## src/rtl/adc_seq_pkg.sv

```systemverilog
// Shared definitions for the ADC power sequencer: state encodings, register
// write operation codes, command bytes and small decode helpers.
package adc_seq_pkg;

   localparam logic [3:0] ST_OFF       = 4'd0;
   localparam logic [3:0] ST_ADC_WARM  = 4'd1;
   localparam logic [3:0] ST_ANA_WARM  = 4'd2;
   localparam logic [3:0] ST_INIT_WR   = 4'd3;
   localparam logic [3:0] ST_INIT_IDLE = 4'd4;
   localparam logic [3:0] ST_CAL_REQ   = 4'd5;
   localparam logic [3:0] ST_CAL       = 4'd6;
   localparam logic [3:0] ST_DES_EN    = 4'd7;
   localparam logic [3:0] ST_SAMPLING  = 4'd8;
   localparam logic [3:0] ST_DIS_SLEEP = 4'd9;
   localparam logic [3:0] ST_SLEEP     = 4'd10;
   localparam logic [3:0] ST_WAKE      = 4'd11;
   localparam logic [3:0] ST_DIS_CAL   = 4'd12;
   localparam logic [3:0] ST_SHUTDOWN  = 4'd13;
   localparam logic [3:0] ST_FAULT     = 4'd14;

   localparam logic [1:0] REGOP_INIT    = 2'd0;
   localparam logic [1:0] REGOP_DES_EN  = 2'd1;
   localparam logic [1:0] REGOP_DES_DIS = 2'd2;

   localparam logic [7:0] CMD_ON    = 8'h4F;  // "O"
   localparam logic [7:0] CMD_OFF   = 8'h6F;  // "o"
   localparam logic [7:0] CMD_CAL   = 8'h43;  // "C"
   localparam logic [7:0] CMD_DES   = 8'h4E;  // "N"
   localparam logic [7:0] CMD_SLEEP = 8'h53;  // "S"
   localparam logic [7:0] CMD_WAKE  = 8'h57;  // "W"

   // States in which a register write is being requested from the serial writer
   function automatic logic isWriteState(input logic [3:0] s);
      return (s == ST_INIT_WR) || (s == ST_DES_EN) ||
             (s == ST_DIS_SLEEP) || (s == ST_DIS_CAL);
   endfunction

   // Operation code presented to the serial writer for a given write state
   function automatic logic [1:0] regOpFor(input logic [3:0] s);
      logic [1:0] op;
      case (s)
         ST_INIT_WR: op = REGOP_INIT;
         ST_DES_EN:  op = REGOP_DES_EN;
         default:    op = REGOP_DES_DIS;
      endcase
      return op;
   endfunction

endpackage

```

## src/rtl/adc_seq_timer.sv

```systemverilog
// Shared delay/timeout counter for the ADC power sequencer. Counts up once per
// cycle, clears synchronously, saturates at all-ones and flags when the count
// equals the supplied terminal value.
import adc_seq_pkg::*;

module adc_seq_timer #(
   parameter int TIMER_W = 24
) (
   input  logic               Clock,
   input  logic               Reset,
   input  logic               clear,
   input  logic [TIMER_W-1:0] termValue,
   output logic               terminal
);

   logic [TIMER_W-1:0] count;

   // Count up within a state, restart on clear, hold at the top instead of wrapping
   always_ff @(posedge Clock) begin
      if (Reset || clear)
         count <= '0;
      else if (count != '1)
         count <= count + 1'b1;
   end

   assign terminal = (count == termValue);

endmodule

```

## src/rtl/adc_power_sequencer.sv

```systemverilog
// ADC power, calibration and DES sequencer. Drives supply enables, the CAL pin
// and register-write requests to an external serial writer.
// Optional build macro AUTO_CAL_EN: calibration starts and finishes without the
// "C"/"N" commands (the commands are still honoured).
import adc_seq_pkg::*;

module adc_power_sequencer #(
   parameter int TIMER_W      = 24,
   parameter int ADC_WARM_CYC = 256,
   parameter int ANA_WARM_CYC = 8388608,
   parameter int WAKE_CYC     = 128,
   parameter int SHUT_CYC     = 256,
   parameter int TIMEOUT_CYC  = 1048576
) (
   input  logic       Clock,
   input  logic       Reset,
   input  logic [7:0] Cmd,
   input  logic       NewCmd,
   input  logic       OutToADCEnable,
   input  logic       Sleep,
   input  logic       WakeUp,
   input  logic       InCalRunning,
   input  logic       RegWriteDone,
   output logic       RegReq,
   output logic [1:0] RegOp,
   output logic       ADCPower,
   output logic       AnalogPower,
   output logic       OutCal,
   output logic [3:0] State,
   output logic       Ready,
   output logic       Fault
);

   localparam logic [TIMER_W-1:0] ADC_WARM_TERM = TIMER_W'(ADC_WARM_CYC - 1);
   localparam logic [TIMER_W-1:0] ANA_WARM_TERM = TIMER_W'(ANA_WARM_CYC - 1);
   localparam logic [TIMER_W-1:0] WAKE_TERM     = TIMER_W'(WAKE_CYC - 1);
   localparam logic [TIMER_W-1:0] SHUT_TERM     = TIMER_W'(SHUT_CYC - 1);
   localparam logic [TIMER_W-1:0] TIMEOUT_TERM  = TIMER_W'(TIMEOUT_CYC - 1);

   logic [3:0]         state;
   logic [3:0]         stateNext;
   logic               stateChange;
   logic [TIMER_W-1:0] termValue;
   logic               timerTerm;
   logic               calEnded;

   logic cmdOn, cmdOff, cmdCal, cmdDes, cmdSleep, cmdWake;

   assign cmdOn    = NewCmd && (Cmd == CMD_ON);
   assign cmdOff   = NewCmd && (Cmd == CMD_OFF);
   assign cmdCal   = NewCmd && (Cmd == CMD_CAL);
   assign cmdDes   = NewCmd && (Cmd == CMD_DES);
   assign cmdSleep = NewCmd && (Cmd == CMD_SLEEP);
   assign cmdWake  = NewCmd && (Cmd == CMD_WAKE);

   assign stateChange = (stateNext != state);

   // Pick the terminal count for the current state: fixed delays for the
   // warm-up/wake/shutdown states, the handshake timeout everywhere else
   always_comb begin
      termValue = TIMEOUT_TERM;
      case (state)
         ST_ADC_WARM:  termValue = ADC_WARM_TERM;
         ST_ANA_WARM:  termValue = ANA_WARM_TERM;
         ST_INIT_IDLE: termValue = WAKE_TERM;
         ST_WAKE:      termValue = WAKE_TERM;
         ST_SHUTDOWN:  termValue = SHUT_TERM;
         default:      termValue = TIMEOUT_TERM;
      endcase
   end

   adc_seq_timer #(
      .TIMER_W(TIMER_W)
   ) timer (
      .Clock    (Clock),
      .Reset    (Reset),
      .clear    (stateChange),
      .termValue(termValue),
      .terminal (timerTerm)
   );

   // Next-state decision; losing board permission overrides everything except
   // in the states that are already unpowered or powering down
   always_comb begin
      stateNext = state;
      case (state)
         ST_OFF:       if (cmdOn) stateNext = ST_ADC_WARM;
         ST_ADC_WARM:  if (timerTerm) stateNext = ST_ANA_WARM;
         ST_ANA_WARM:  if (timerTerm) stateNext = ST_INIT_WR;
         ST_INIT_WR: begin
            if (RegWriteDone)   stateNext = ST_INIT_IDLE;
            else if (timerTerm) stateNext = ST_FAULT;
         end
         ST_INIT_IDLE: begin
            if (cmdCal) stateNext = ST_CAL_REQ;
`ifdef AUTO_CAL_EN
            else if (timerTerm) stateNext = ST_CAL_REQ;
`endif
         end
         ST_CAL_REQ: begin
            if (InCalRunning)   stateNext = ST_CAL;
            else if (timerTerm) stateNext = ST_FAULT;
         end
         ST_CAL: begin
            if (!InCalRunning && cmdDes) stateNext = ST_DES_EN;
`ifdef AUTO_CAL_EN
            else if (calEnded && !InCalRunning) stateNext = ST_DES_EN;
`endif
            else if (InCalRunning && !calEnded && timerTerm) stateNext = ST_FAULT;
         end
         ST_DES_EN: begin
            if (RegWriteDone)   stateNext = ST_SAMPLING;
            else if (timerTerm) stateNext = ST_FAULT;
         end
         ST_SAMPLING: begin
            if (cmdOff || !OutToADCEnable) stateNext = ST_SHUTDOWN;
            else if (cmdSleep || Sleep)    stateNext = ST_DIS_SLEEP;
            else if (cmdCal)               stateNext = ST_DIS_CAL;
         end
         ST_DIS_SLEEP: begin
            if (RegWriteDone)   stateNext = ST_SLEEP;
            else if (timerTerm) stateNext = ST_FAULT;
         end
         ST_SLEEP: begin
            if (cmdOff || !OutToADCEnable) stateNext = ST_SHUTDOWN;
            else if (cmdWake || WakeUp)    stateNext = ST_WAKE;
         end
         ST_WAKE:      if (timerTerm) stateNext = ST_DES_EN;
         ST_DIS_CAL: begin
            if (RegWriteDone)   stateNext = ST_CAL_REQ;
            else if (timerTerm) stateNext = ST_FAULT;
         end
         ST_SHUTDOWN:  if (timerTerm) stateNext = ST_OFF;
         ST_FAULT:     if (cmdOff || !OutToADCEnable || cmdOn) stateNext = ST_SHUTDOWN;
         default:      stateNext = ST_SHUTDOWN;
      endcase
      if (!OutToADCEnable && (state != ST_OFF) && (state != ST_ADC_WARM) &&
          (state != ST_SHUTDOWN))
         stateNext = ST_SHUTDOWN;
   end

   // State register
   always_ff @(posedge Clock) begin
      if (Reset)
         state <= ST_OFF;
      else
         state <= stateNext;
   end

   // Remember that calibration finished so CAL stops timing out and can wait
   // indefinitely for the DES enable command
   always_ff @(posedge Clock) begin
      if (Reset || stateChange)
         calEnded <= 1'b0;
      else if ((state == ST_CAL) && !InCalRunning)
         calEnded <= 1'b1;
   end

   // Registered outputs decoded from the next state so they line up with State;
   // RegOp only updates when a write is requested so it stays stable meanwhile
   always_ff @(posedge Clock) begin
      if (Reset) begin
         RegReq      <= 1'b0;
         RegOp       <= REGOP_INIT;
         ADCPower    <= 1'b0;
         AnalogPower <= 1'b0;
         OutCal      <= 1'b0;
         Ready       <= 1'b0;
         Fault       <= 1'b0;
      end else begin
         RegReq      <= isWriteState(stateNext);
         if (isWriteState(stateNext))
            RegOp    <= regOpFor(stateNext);
         ADCPower    <= (stateNext != ST_OFF);
         AnalogPower <= OutToADCEnable && (stateNext != ST_OFF) &&
                        (stateNext != ST_ADC_WARM) && (stateNext != ST_SHUTDOWN) &&
                        (stateNext != ST_FAULT);
         OutCal      <= (stateNext == ST_CAL_REQ);
         Ready       <= (stateNext == ST_SAMPLING);
         Fault       <= (stateNext == ST_FAULT);
      end
   end

   assign State = state;

endmodule

```

## config.mk

```make
export PLATFORM = asap7
export DESIGN_NAME = adc_power_sequencer
export DESIGN_NICKNAME = d
export VERILOG_FILES = /design/src/rtl/adc_seq_pkg.sv /design/src/rtl/adc_seq_timer.sv /design/src/rtl/adc_power_sequencer.sv
export SDC_FILE = /design/constraint.sdc
export NUM_CORES = 1
export LEC_CHECK = 0
export ABC_AREA = 1
export BUFFER_PORTS_ARGS = -buffer_cell BUFx2_ASAP7_75t_R
export CAP_MARGIN = 20
export CORE_ASPECT_RATIO = 0.6
export CORE_MARGIN = 2.5
export CORE_UTILIZATION = 35
export CORNER = TC
export DETAILED_ROUTE_END_ITERATION = 12
export SLEW_MARGIN = 30
export SYNTH_ARGS = -nofsm -noshare
export SYNTH_HDL_FRONTEND = slang
export SYNTH_SLANG_ARGS = --single-unit
export TNS_END_PERCENT = 1
```

## constraint.sdc

```tcl
# times in ps, capacitances in fF
create_clock -name Clock -period 466 [get_ports Clock]
set_input_delay 93.2 -clock Clock [delete_from_list [all_inputs] [get_ports Clock]]
set_output_delay 93.2 -clock Clock [all_outputs]
set_load 10 [all_outputs]
```

# Yosys cells after proc, flatten, opt, wreduce, memory -nomap -nowiden
# Cells that the tools add are included.
# W data, S select, Z words.
word_totals:
  elab_cells: 103
  inputBits: 16
  regBits: 37
  out_inout_bits: 12
op_classes:
  eq_ne: 35
  mux: 24
  n_reduce_logical: 33
  add_sub_neg: 1
op_table:
  columns: ["operator", "count"]
  rows:
  - ["$mux W4", 21]
  - ["$pmux W23 S3", 1]
  - ["$pmux W4 S15", 1]
  - ["$eq A8 B7 Y1 const B", 6]
  - ["$eq A4 B4 Y1 const B", 11]
  - ["$add A24 B1 Y24 const B", 1]
  - ["$eq A24 B23 Y1", 1]
  - ["$eq A4 B3 Y1 const B", 6]
  - ["$ne A24 B24 Y1 const B", 1]
  - ["$logic_and A1 B1 Y1", 17]
  - ["$eq A4 B2 Y1 const B", 3]
  - ["$ne A4 B4 Y1 const B", 3]
  - ["$logic_or A1 B1 Y1", 8]
  - ["$ne A4 B1 Y1 const B", 2]
  - ["$reduce_bool A4 Y1", 2]
  - ["$eq A4 B1 Y1 const B", 1]
  - ["$logic_not A4 Y1", 1]
  - ["$ne A4 B4 Y1", 1]
  - ["$pmux W2 S2", 1]
  - ["$reduce_or A2 Y1", 2]
  - ["$logic_not A1 Y1", 3]

# Longest topological paths before layout
# Gate-level depths: netlist of the first run.
depth:
  depth_word: 14
  mapped_depth: 18
  depth_no_buf: 16

# Hierarchy
# A second synthesis of the first run with hierarchy kept.
unflattened:
  hier_cells: 432
  hier_area_um2: 52.080
by_module_without_submodules:
  columns: ["mod", "seq_area_each_um2", "cells_each", "area_per_inst_um2", "instances"]
  rows:
  - ["adc_seq_timer", 6.998, 207, 27.235, 1]
  - ["adc_power_sequencer", 3.791, 225, 24.844, 1]

# Least setup slack after synthesis of the first run
# Ideal clock, no wire load.
synth_timing:
  path_kind: "register to register"
  startpoint: "register state[2] (netlist: State[2])"
  endpoint: "register calEnded"
  t_arrival_ps: 398.6
  n_path_buf: 2
  t_required_ps: 445.9
  synth_period_minus_slack_ps: 418.7
  setup_time_ps: 20.1
  stages_incl_launch_ff: 17
  slack_ps: 47.3
  cell_sequence: "DFFHQNx1 -> BUFx12f -> INVx8 -> NOR2x2 -> NAND2x2 -> NAND2x2 -> NOR2x1 -> NAND2x1 -> NAND2x2 -> NAND2x2 -> INVx1 -> AO21x2 -> NAND3x2 -> XOR2x1 -> NAND3x2 -> BUFx12f -> NOR2x2"
synth_via:
  elab_chain_cells: 11
  elab_cells_between_ends: 51
  classes_between: "eq/ne: 18; mux: 23; reduce/logical: 10"
synth_lines:
  columns: ["element", "line_no", "rtl"]
  rows:
  - ["from (decl)", "adc_power_sequencer.sv:40", "logic [3:0] state;"]
  - ["from (signal assigned)", "adc_power_sequencer.sv:147", "state <= stateNext;"]
  - ["$eq A4 B4 Y1, or another cell as far along", "adc_power_sequencer.sv:62, adc_power_sequencer.sv:86", null]
  - ["$reduce_or A2 Y1 (no line)", null, null]
  - ["$pmux W23 S3", "adc_power_sequencer.sv:62", "case (state)"]
  - ["$eq A24 B23 Y1", "adc_seq_timer.sv:26", "assign terminal = (count == termValue);"]
  - ["$logic_and A1 B1 Y1", "adc_power_sequencer.sv:109", "else if (InCalRunning && !calEnded && timerTerm) stateNext = ST_FAULT;"]
  - ["$mux W4", "adc_power_sequencer.sv:109", null]
  - ["$mux W4", "adc_power_sequencer.sv:105", "if (!InCalRunning && cmdDes) stateNext = ST_DES_EN;"]
  - ["$pmux W4 S15", "adc_power_sequencer.sv:86", "case (state)"]
  - ["$mux W4", "adc_power_sequencer.sv:137", "if (!OutToADCEnable && (state != ST_OFF) && (state != ST_ADC_WARM) &&"]
  - ["$ne A4 B4 Y1", "adc_power_sequencer.sv:56", "assign stateChange = (stateNext != state);"]
  - ["$logic_or A1 B1 Y1", "adc_power_sequencer.sv:153", "if (Reset || stateChange)"]
  - ["to (signal assigned)", "adc_power_sequencer.sv:154", "calEnded <= 1'b0;"]
  - ["to (signal assigned)", "adc_power_sequencer.sv:156", "calEnded <= 1'b1;"]
  - ["to (decl)", "adc_power_sequencer.sv:45", "logic calEnded;"]
# Several ways; a longest one is shown, not always the timed one.
# A chain may end at the register's enable or synchronous reset.

# Worst setup path after layout of the first run
layout_timing:
  startpoint: "register state[3] (netlist: State[3])"
  endpoint: "register timer.count[7]"
layout_via:
  elab_chain_cells: 11
  elab_cells_between_ends: 50
  classes_between: "eq/ne: 18; mux: 23; reduce/logical: 9"
layout_lines:
  columns: ["element", "line_no", "rtl"]
  rows:
  - ["$eq A4 B4 Y1, or another cell as far along", "adc_power_sequencer.sv:62, adc_power_sequencer.sv:86", null]
  - ["$reduce_or A2 Y1 (no line)", null, null]
  - ["$pmux W23 S3", "adc_power_sequencer.sv:62", null]
  - ["$eq A24 B23 Y1", "adc_seq_timer.sv:26", null]
  - ["$logic_and A1 B1 Y1", "adc_power_sequencer.sv:109", null]
  - ["$mux W4", "adc_power_sequencer.sv:109", null]
  - ["$mux W4", "adc_power_sequencer.sv:105", null]
  - ["$pmux W4 S15", "adc_power_sequencer.sv:86", null]
  - ["$mux W4", "adc_power_sequencer.sv:137", null]
  - ["$ne A4 B4 Y1 *", "adc_power_sequencer.sv:56", null]
  - ["$logic_or A1 B1 Y1 *", "adc_seq_timer.sv:20", "if (Reset || clear)"]
  - ["to (signal assigned)", "adc_seq_timer.sv:23", "count <= count + 1'b1;"]
  - ["to (decl)", "adc_seq_timer.sv:16", "logic [TIMER_W-1:0] count;"]
# Every way passes the cells marked *; elsewhere a longest branch is shown, timed or not.

==> flow_summary_export.csv, run 1 <==
group,metric,value,unit
run_status,status,"complete, no violations",
clocking,cts_sinks,37,
power,p_leak,0.0471,uW
floorplan,core_area,130,um2
power,irDropWorstVdd,4010,uV
yosys,synth_cell_type_count,36,
placement,dp_hpwl,756,um
worst_setup_path,critPathLaunchType,"flip-flop",
floorplan,die_w,20.1,um
clocking,clkLatencyLatePin,58,ps
yosys,synth_area,47.9,um2
final_layout,fin_cells,498,
sta,slew_headroom,79.3,%
global_route,grt_start_max_net_pins,18,
sta,fin_worst_skew,3.93,ps
sta,drv_slew,0,
worst_setup_path,cpMaxStageDelayCell,"DFFHQNx1",
final_layout,final_common_cell,"NOR2x1",
yosys,ys_ff_latch,37,
final_layout,utilization,40.5,%
routing,drt_iter0_drc,19,
global_route,gr-total-overflow,0,
yosys,synthCells,397,
worst_setup_path,crit_type,"flip-flop to flip-flop",
yosys,synth_area_leader_cell,"DFFHQNx1",
floorplan,ioPinCount,28,
clocking,cts_root_buf,"BUFx4",
power,power.total,581,uW
yosys,yosys_warnings,1,
placement,port_buffers,27,
worst_setup_path,arrival,498,ps
floorplan,dieHeight,14.1,um
yosys,syn_nets,413,
worst_setup_path,required,517,ps
global_route,track_usage,3.97,%
min_path,hold_path_class,"input port to flip-flop",
final_layout,final_cell_mix,"NOR2x1, NAND2x1, INVx1",
floorplan,start_util,36.9,%
floorplan,rows,32,
clocking,cts_tree,"built",
yosys,synth_seq_area_share,22.5,%
clocking,cts-htree-levels,2,
worst_setup_path,cp_num_buf_inv,4,
final_layout,num_antenna_cells,0,
yosys,avgSynthCellArea,0.121,um2
worst_setup_path,critPathMaxFanout,17,
sta,max_freq,2240,MHz
routing,via_count,3145,
flow_run,drv_cap,0,
sta,post-route-period-util,96.0,%
worst_setup_path,cp-end-kind,"flip-flop",
sta,tightest_slew,66.3,ps
final_layout,area_growth,9.72,%
routing,wl,893,um
yosys,synth_top_area_share,22.5,%
global_route,grt_pass1_vias,2917,
clocking,holdBufCountCts,0,
placement,placed_cells,489,
routing,drc,0,
final_layout,post_route_cells_drive_above_1_share,31.1,%
worst_setup_path,max_stage_delay,55,ps
worst_setup_path,crit_family,"simple AND/OR/NAND/NOR gates",
sta,fin_crit,447,ps
final_layout,nNetsFinal,449,
yosys,synthTopCellsByArea,"DFFHQNx1, NOR2x1, NAND2x1, NOR2x2, NAND3x1",
sta,final_hold_viol_count,0,
worst_setup_path,worstPathCellList,"BUFx6f -> NOR2x2 -> INVx1 -> AOI21x1 -> INVx2 -> NAND2x1 -> NAND2x1 -> NAND2x2 -> NAND2x2 -> AOI21x1 -> NAND2x1 -> NOR2x2 -> XOR2x1 -> NOR2x2 -> NAND3x2 -> BUFx10 -> NOR2x1",
floorplan,die_area,282,um2
power,p_per_area,11100,nW/um2
clocking,cts_buffer_depth,2,
routing,vias_per_cell,6.32,
routing,first_pass_iters,2,
global_route,grt_pass1_wl,1.47,mm
routing,drtAntennaViolNets,0,
sta,setup_violations,0,
routing,wl_per_cell,1.79,um
clocking,clkTransAtPathRegs,24,ps
placement,finalWeightedCongestion,0.561,
clocking,numCtsBuffers,5,
-- worst reg2reg max path, stage delays in order, from the launching register on --
cell      delay (ps)
DFFHQNx1          55
BUFx6f            27
NOR2x2            32
INVx1             18
AOI21x1           26
INVx2             17
NAND2x1           17
NAND2x1           15
NAND2x2           23
NAND2x2           18
AOI21x1           16
NAND2x1           15
NOR2x2            26
XOR2x1            35
NOR2x2            19
NAND3x2           16
BUFx10            33
NOR2x1            34
-- flip-flops by register name (all words and copies together) (netlist names) --
name and flops:
State 4, AnalogPower 1, Ready 1, RegOp 2, OutCal 1, ADCPower 1
timer.count 24, RegReq 1, calEnded 1, Fault 1
-- path summary, 6_finish.rpt --
| check | startpoint | to | slack [ps] | cells past startpoint |
|---|---|---|---|---|
| worst min-delay path | Reset | State[1] | 56 | 2 |
| worst min register to register | calEnded | calEnded | 69 | 2 |
| worst max register to register | State[3] | timer.count[7] | 19 | 17 |
| worst max-delay path | State[3] | timer.count[7] | 19 | 17 |
-- metal layers --
| layer | track usage, % | vias up | part of all wire (%) | wire [um] |
|---|---|---|---|---|
| M1 | - | 1308 | - | - |
| M2 | 10.5 | 1678 | 48 | 431 |
| M3 | 6.39 | 138 | 39 | 351 |
| M4 | 1.51 | 21 | 9.6 | 86 |
| M5 | 1.01 | 0 | 2.6 | 23 |
| M6 | 0 | 0 | 0 | 0 |
| M7 | 0 | - | 0 | 0 |
-- power breakdown --
part	switching [uW]	internal, uW
sequential	4.69	116
combinational	268	113
clock	34.4	45.5
-- final cells by class --
type,count,area [um2]
fillers,646,77.2
multi-input cells,299,33.0
flip-flops and latches,37,10.8
repair buffers,37,3.08
inverters,53,2.68
well taps,64,1.87
clock buffers,7,1.06
clock inverters,1,0.0729
-- timing repair --
action / 4_1_cts / 5_1_grt
setup buffers: 0 / 1
setup endpoints to repair: 0 / 6
gates resized for setup: 0 / 2
-- Yosys cell counts --
cell,n
XOR2x1,3
OR4x1,1
INVx4,1
NAND3x2,2
AO21x2,1
NAND3x1,15
XNOR2x2,3
BUFx6f,2
NOR3x1,4
DFFHQNx1,37
INVx2,4
AO21x1,11
BUFx12f,4
AND4x1,2
AO22x1,2
INVx5,1
NAND2x1,55
NOR2x2,28
OR3x1,5
AOI21x1,19
INVx1,45
INVx8,2
XOR2x2,12
OAI21x1,17
AO32x1,1
AND3x1,14
AND2x4,1
BUFx2,2
NOR2x1,67
AOI22x1,1
AND5x1,1
OR2x2,3
NAND2x2,8
OA21x2,6
OA211x2,1
AND2x2,16
-- per-stage QoR --
| stage | instance area (um2) | hold WS (ps) | setup slack, ps | TNS (ps) |
|---|---|---|---|---|
| after detailed placement | 51.2 | 70.3 | 7.01 | 0 |
| after global routing | 52.5 | 54.7 | -0.0216 | -0.0216 |
| final | 52.5 | 56.5 | 18.8 | 0 |
| after CTS | 52.3 | 54.3 | 15.3 | 0 |
| after global placement | 51.2 | 69.4 | 17.3 | 0 |
| after floorplan | 47.9 | 67.6 | 47.3 | 0 |
-- cell families after synthesis --
kind of cell / Yosys count / share of synthesized area, %
AO/OA/AOI/OAI: 59 / 13.6
XOR/XNOR: 18 / 6.12
buffers and inverters: 61 / 8.71
flip-flops: 37 / 22.5
AND/OR/NAND/NOR: 222 / 49.0
No activity file was read; power rests on OpenSTA's default activity.
==> run 2, diff against run 1 <==
--- a/config.mk
+++ b/config.mk
@@ -13,6 +13,7 @@
 export CORE_UTILIZATION = 35
 export CORNER = TC
 export DETAILED_ROUTE_END_ITERATION = 12
+export GPL_TIMING_DRIVEN = 0
 export SLEW_MARGIN = 30
 export SYNTH_ARGS = -nofsm -noshare
 export SYNTH_HDL_FRONTEND = slang
==> flow_summary_export.csv, run 2 (synthesized netlist as in run 1, its figures left out) <==
group,metric,value,unit
clocking,clkLatencyLatePin,57,ps
final_layout,nNetsFinal,449,
global_route,gr-total-overflow,0,
worst_setup_path,worstPathCellList,"BUFx12f -> INVx8 -> NOR2x2 -> NAND2x2 -> NAND2x2 -> NOR2x1 -> NAND2x1 -> NAND2x2 -> NAND2x2 -> AOI21x1 -> NAND2x1 -> NOR2x2 -> XOR2x1 -> NOR2x2 -> NAND3x2 -> BUFx12f -> NOR2x2",
global_route,grt_pass1_vias,2854,
floorplan,core_area,130,um2
power,p_leak,0.0480,uW
final_layout,num_antenna_cells,0,
clocking,numCtsBuffers,5,
floorplan,start_util,36.9,%
routing,drt_iter0_drc,54,
worst_setup_path,cp-end-kind,"flip-flop",
sta,fin_worst_skew,3.70,ps
clocking,cts_sinks,37,
global_route,track_usage,3.92,%
routing,first_pass_iters,3,
global_route,grt_start_max_net_pins,12,
placement,port_buffers,26,
power,irDropWorstVdd,3900,uV
floorplan,die_w,20.1,um
clocking,cts_tree,"built",
sta,max_freq,2240,MHz
power,p_per_area,11100,nW/um2
run_status,status,"complete, no violations",
worst_setup_path,required,510,ps
routing,wl,880,um
worst_setup_path,cp_num_buf_inv,3,
routing,via_count,3073,
sta,setup_violations,0,
flow_run,drv_cap,0,
sta,drv_slew,0,
worst_setup_path,cpMaxStageDelayCell,"DFFHQNx1",
sta,rsz0062_at_grt,"false",
placement,placed_cells,487,
final_layout,area_growth,10.2,%
floorplan,die_area,282,um2
worst_setup_path,critPathMaxFanout,10,
sta,tightest_slew,66.4,ps
final_layout,fin_cells,498,
final_layout,final_common_cell,"NOR2x1",
clocking,cts-htree-levels,2,
clocking,clkTransAtPathRegs,24,ps
sta,whs,55.2,ps
sta,slew_headroom,79.3,%
clocking,cts_buffer_depth,2,
sta,post-route-period-util,95.7,%
floorplan,ioPinCount,28,
global_route,grt_pass1_wl,1.43,mm
sta,final_hold_viol_count,0,
final_layout,post_route_cells_drive_above_1_share,31.3,%
routing,drc,0,
worst_setup_path,max_stage_delay,63,ps
sta,fin_crit,446,ps
placement,finalWeightedCongestion,0.548,
worst_setup_path,critPathLaunchType,"flip-flop",
routing,drtAntennaViolNets,0,
final_layout,final_cell_mix,"NOR2x1, NAND2x1, INVx1",
clocking,cts_root_buf,"BUFx4",
routing,vias_per_cell,6.17,
worst_setup_path,crit_type,"flip-flop to flip-flop",
final_layout,top_register,"timer.count",
floorplan,rows,32,
final_layout,largest_reg_flops,24,
routing,wl_per_cell,1.77,um
clocking,holdBufCountCts,0,
floorplan,dieHeight,14.1,um
min_path,hold_path_class,"input port to flip-flop",
final_layout,fillCellCount,662,
worst_setup_path,arrival,490,ps
worst_setup_path,crit_family,"simple AND/OR/NAND/NOR gates",
placement,dp_hpwl,757,um
==> run 2: changes by cell type in the layout (fill, tap and decap cells not counted) <==
| cell | before | now |
|---|---|---|
| BUFx24 | 1 | 0 |
| BUFx2 | 27 | 29 |
| BUFx3 | 7 | 3 |
| INVx2 | 4 | 5 |
| INVx1 | 45 | 44 |
| BUFx10 | 1 | 0 |
| BUFx12f | 0 | 4 |
==> run 2: repair_timing <==
action,in CTS,in global routing
resized for setup,0,2
setup endpoints to repair,0,20
setup buffers,0,3
==> run 2: path summary, 6_finish.rpt <==
path                                         to  depth (start not counted)           start  slack (ps)
worst max-delay path            timer.count[21]                         17        State[2]          20
worst min-delay path                AnalogPower                          2  OutToADCEnable          55
worst max register to register  timer.count[21]                         17        State[2]          20
worst min register to register         calEnded                          2        calEnded          69
==> run 2: final cells by class <==
cell class	count	area (um2)	area share [%]
Buffer	8	1.49	2.82
Tap cell	64	1.87	3.54
Clock inverter	1	0.0729	0.138
Inverter	53	2.70	5.12
Clock buffer	7	0.700	1.33
Multi-Input combinational cell	299	33.0	62.5
Sequential cell	37	10.8	20.5
Timing Repair Buffer	29	2.16	4.09
==> run 2: per-layer routing <==
metal	routed length [um]	share of wire (%)	global-route usage, %	up-vias
M1	-	-	-	1308
M2	467	53	10.9	1643
M3	320	36	5.65	99
M4	62	7.0	1.41	23
M5	30	3.4	1.34	0
M6	0	0	0	0
M7	0	0	0	-
==> run 2: power breakdown <==
part / total [uW] / internal (uW) / leakage [uW] / switching (uW)
combinational: 407 / 134 / 0.0389 / 273
sequential: 121 / 116 / 0.00814 / 5.66
clock: 59.2 / 26.3 / 0.000878 / 32.9
==> run 2: through the flow <==
stage	power [uW]	TNS (ps)	worst slack (ps)	area (um2)	utilization [%]
after floorplan	481	0	47.3	47.9	-
after global placement	526	0	0.884	51.6	39.8
after detailed placement	526	-3.33	-1.02	51.6	39.8
after CTS	583	0	12.4	52.4	40.4
after global routing	611	0	0.580	52.7	40.6
final	588	0	20.2	52.7	40.6
==> run 3, diff against run 2 <==
--- a/config.mk
+++ b/config.mk
@@ -5,7 +5,6 @@
 export SDC_FILE = /design/constraint.sdc
 export NUM_CORES = 1
 export LEC_CHECK = 0
-export ABC_AREA = 1
 export BUFFER_PORTS_ARGS = -buffer_cell BUFx2_ASAP7_75t_R
 export CAP_MARGIN = 20
 export CORE_ASPECT_RATIO = 0.6
==> flow_summary_export.csv, run 3 <==
group,metric,value,unit
run_status,status,"complete, no violations",
final_layout,post_route_cells_drive_above_1_share,40.2,%
final_layout,largest_reg_flops,24,
final_layout,nNetsFinal,371,
power,irDropWorstVdd,1390,uV
worst_setup_path,critPathMaxFanout,9,
worst_setup_path,cpMaxStageDelayCell,"DFFHQNx2",
worst_setup_path,cp-end-kind,"flip-flop",
floorplan,die_w,18.6,um
worst_setup_path,rrSetupSlack,6,ps
sta,fin_crit,460,ps
yosys,synth_commonest_cells,"DFFHQNx1, INVx1, AO21x1",
yosys,synth_simple_gate_area_share,37.7,%
placement,port_buffers,26,
yosys,synthTopCellsByArea,"DFFHQNx1, AO21x1, OR3x1, OR4x1, OA21x2",
global_route,gr-total-overflow,0,
floorplan,core_area,106,um2
routing,first_pass_iters,2,
clocking,cts-htree-levels,2,
clocking,clkLatencyLatePin,56,ps
worst_setup_path,critPathLaunchType,"flip-flop",
routing,drc,0,
final_layout,top_register,"timer.count",
yosys,synth_area_leader_cell,"DFFHQNx1",
final_layout,multi_input_area,25.1,um2
power,intPower,134,uW
power,switchingPower,42.3,uW
final_layout,final_cell_mix,"DFFHQNx1, BUFx2, INVx1",
yosys,synth_xor_area_share,7.16,%
yosys,synth-main-ff-cell,"DFFHQNx1",
global_route,track_usage,4.10,%
placement,finalWeightedCongestion,0.559,
worst_setup_path,max_stage_delay,74,ps
clocking,holdBufCountCts,0,
yosys,syn_nets,326,
floorplan,dieHeight,13.1,um
final_layout,final_common_cell,"DFFHQNx1",
clocking,cts_tree,"built",
placement,dp_hpwl,654,um
worst_setup_path,rr_endpoint,"timer.count[6]",
yosys,synthCells,310,
clocking,numCtsBuffers,5,
power,p_leak,0.0481,uW
sta,drv_slew,0,
power,pwr-share-comb,7.6,%
sta,slew_headroom,76.5,%
sta,max_freq,2180,MHz
clocking,clkTransAtPathRegs,25,ps
routing,via_count,2935,
yosys,yosysMostFrequentCell,"DFFHQNx1",
sta,final_hold_viol_count,0,
sta,post-route-period-util,98.7,%
flow_run,drv_cap,0,
worst_setup_path,r2r_start,"State[2]",
worst_setup_path,worstPathCellList,"INVx1 -> OR4x1 -> NAND3x1 -> AO221x2 -> BUFx3 -> NOR2x1 -> OR4x1 -> BUFx3 -> XNOR2x1 -> AND5x2 -> BUFx6f -> AND3x4",
worst_setup_path,reg2reg_depth,12,
clocking,cts_sinks,37,
global_route,grt_start_max_net_pins,13,
min_path,hold_path_class,"input port to flip-flop",
power,swShare,24.0,%
floorplan,die_area,244,um2
power,p_per_area,3960,nW/um2
routing,wl_per_cell,2.04,um
yosys,synth_adder_area_share,0,%
power,seq_power_share,53.6,%
global_route,grt_pass1_vias,2639,
sta,fin_worst_skew,3.37,ps
final_layout,num_antenna_cells,0,
floorplan,start_util,36.6,%
power,p_clk_share,38.7,%
yosys,synth_top_area_share,27.9,%
yosys,avgSynthCellArea,0.125,um2
routing,drtAntennaViolNets,0,
worst_setup_path,required,511,ps
final_layout,seq_area,10.8,um2
yosys,synth_cell_type_count,35,
final_layout,area_growth,15.1,%
yosys,synth_compound_area_share,19.7,%
sta,rsz0062_at_grt,"true",
sta,final.setup.worst_slack,6.27,ps
worst_setup_path,arrival,505,ps
routing,vias_per_cell,7.09,
sta,setup_violations,0,
worst_setup_path,crit_type,"flip-flop to flip-flop",
yosys,ys_ff_latch,37,
final_layout,fillCellCount,542,
yosys,synth_seq_area_share,27.9,%
yosys,synth_area,38.7,um2
yosys,yosys_warnings,1,
floorplan,ioPinCount,28,
clocking,cts_buffer_depth,2,
floorplan,rows,29,
sta,tightest_slew,75.1,ps
clocking,cts_root_buf,"BUFx4",
worst_setup_path,crit_end,"timer.count[6]",
worst_setup_path,crit_path_start,"State[2]",
routing,drt_iter0_drc,39,
yosys,synth_comb_area_leader,"simple AND/OR/NAND/NOR gates",
routing,wl,844,um
sta,finalSetupTns,0,ps
placement,dp_worst_setup_slack,-27.0,ps
yosys,async_reset_ff_share,0,%
global_route,grt_pass1_wl,1.33,mm
## run 3: per-stage QoR
stage	area [um2]	instances	hold WS, ps	util, %	power [uW]
finish	44.5	414	56.1	42.1	176
global route	44.5	414	55.8	42.1	181
CTS	43.9	410	55.8	41.6	176
detailed placement	42.3	394	65.0	40.0	111
global placement	42.3	394	64.9	40.0	111
floorplan	38.7	310	61.9	-	107
## run 3: final cells by class
type                            instances  share of cell area, %
Multi-Input combinational cell        225                   56.4
Clock inverter                          1                  0.229
Clock buffer                            7                   1.87
Timing Repair Buffer                   38                   6.82
Sequential cell                        37                   24.3
Tap cell                               58                   3.80
Buffer                                 17                   3.57
Inverter                               31                   3.05
## run 3: kinds of logic after synthesis
group,count (synthesis)
XOR/XNOR,17
flip-flops,37
AO/OA/AOI/OAI,69
buffers and inverters,48
AND/OR/NAND/NOR,139
## run 3: how the worst min path moves through the flow
stage,startpoint,end,slack [ps],depth (start not counted)
floorplan,RegOp[1],RegOp[1],62,1
global placement,RegOp[1],RegOp[1],65,1
detailed placement,RegOp[1],RegOp[1],65,1
CTS,Reset,RegOp[1],56,2
global route,Reset,RegOp[1],56,2
finish,Reset,RegOp[1],56,2
## run 3: what timing repair did
| action | CTS | global route |
|---|---|---|
| gates resized for setup | 3 | 8 |
| endpoints found under the setup margin | 20 | 23 |
| setup buffers | 7 | 3 |
| cloned | 1 | 1 |
| pin swaps | 4 | 2 |
## run 3: power by group through the flow
stage          clock network, uW  logic, uW  registers (uW)
6_report                    68.2       13.5            94.5
5_1_grt                     72.3       14.1            94.6
4_1_cts                     68.8       13.0            94.6
3_5_place_dp                   0       12.4            98.6
3_3_place_gp                   0       12.3            98.6
2_1_floorplan                  0       8.00            98.5
## run 3: per-layer routing
metal	wire length, um	up-vias	global-route usage (%)
M1	-	1175	-
M2	406	1578	11.1
M3	310	166	6.19
M4	108	16	1.82
M5	19	0	1.04
M6	0	0	0
M7	0	-	0
## run 3: worst max-delay path, delay by kind of cell (launching register included)
| kind | cells | cell delay, ps |
|---|---|---|
| buf+inv | 4 | 104 |
| simple gates | 6 | 203 |
| compound gates | 1 | 46 |
| flops | 1 | 73 |
| xor+xnor | 1 | 16 |
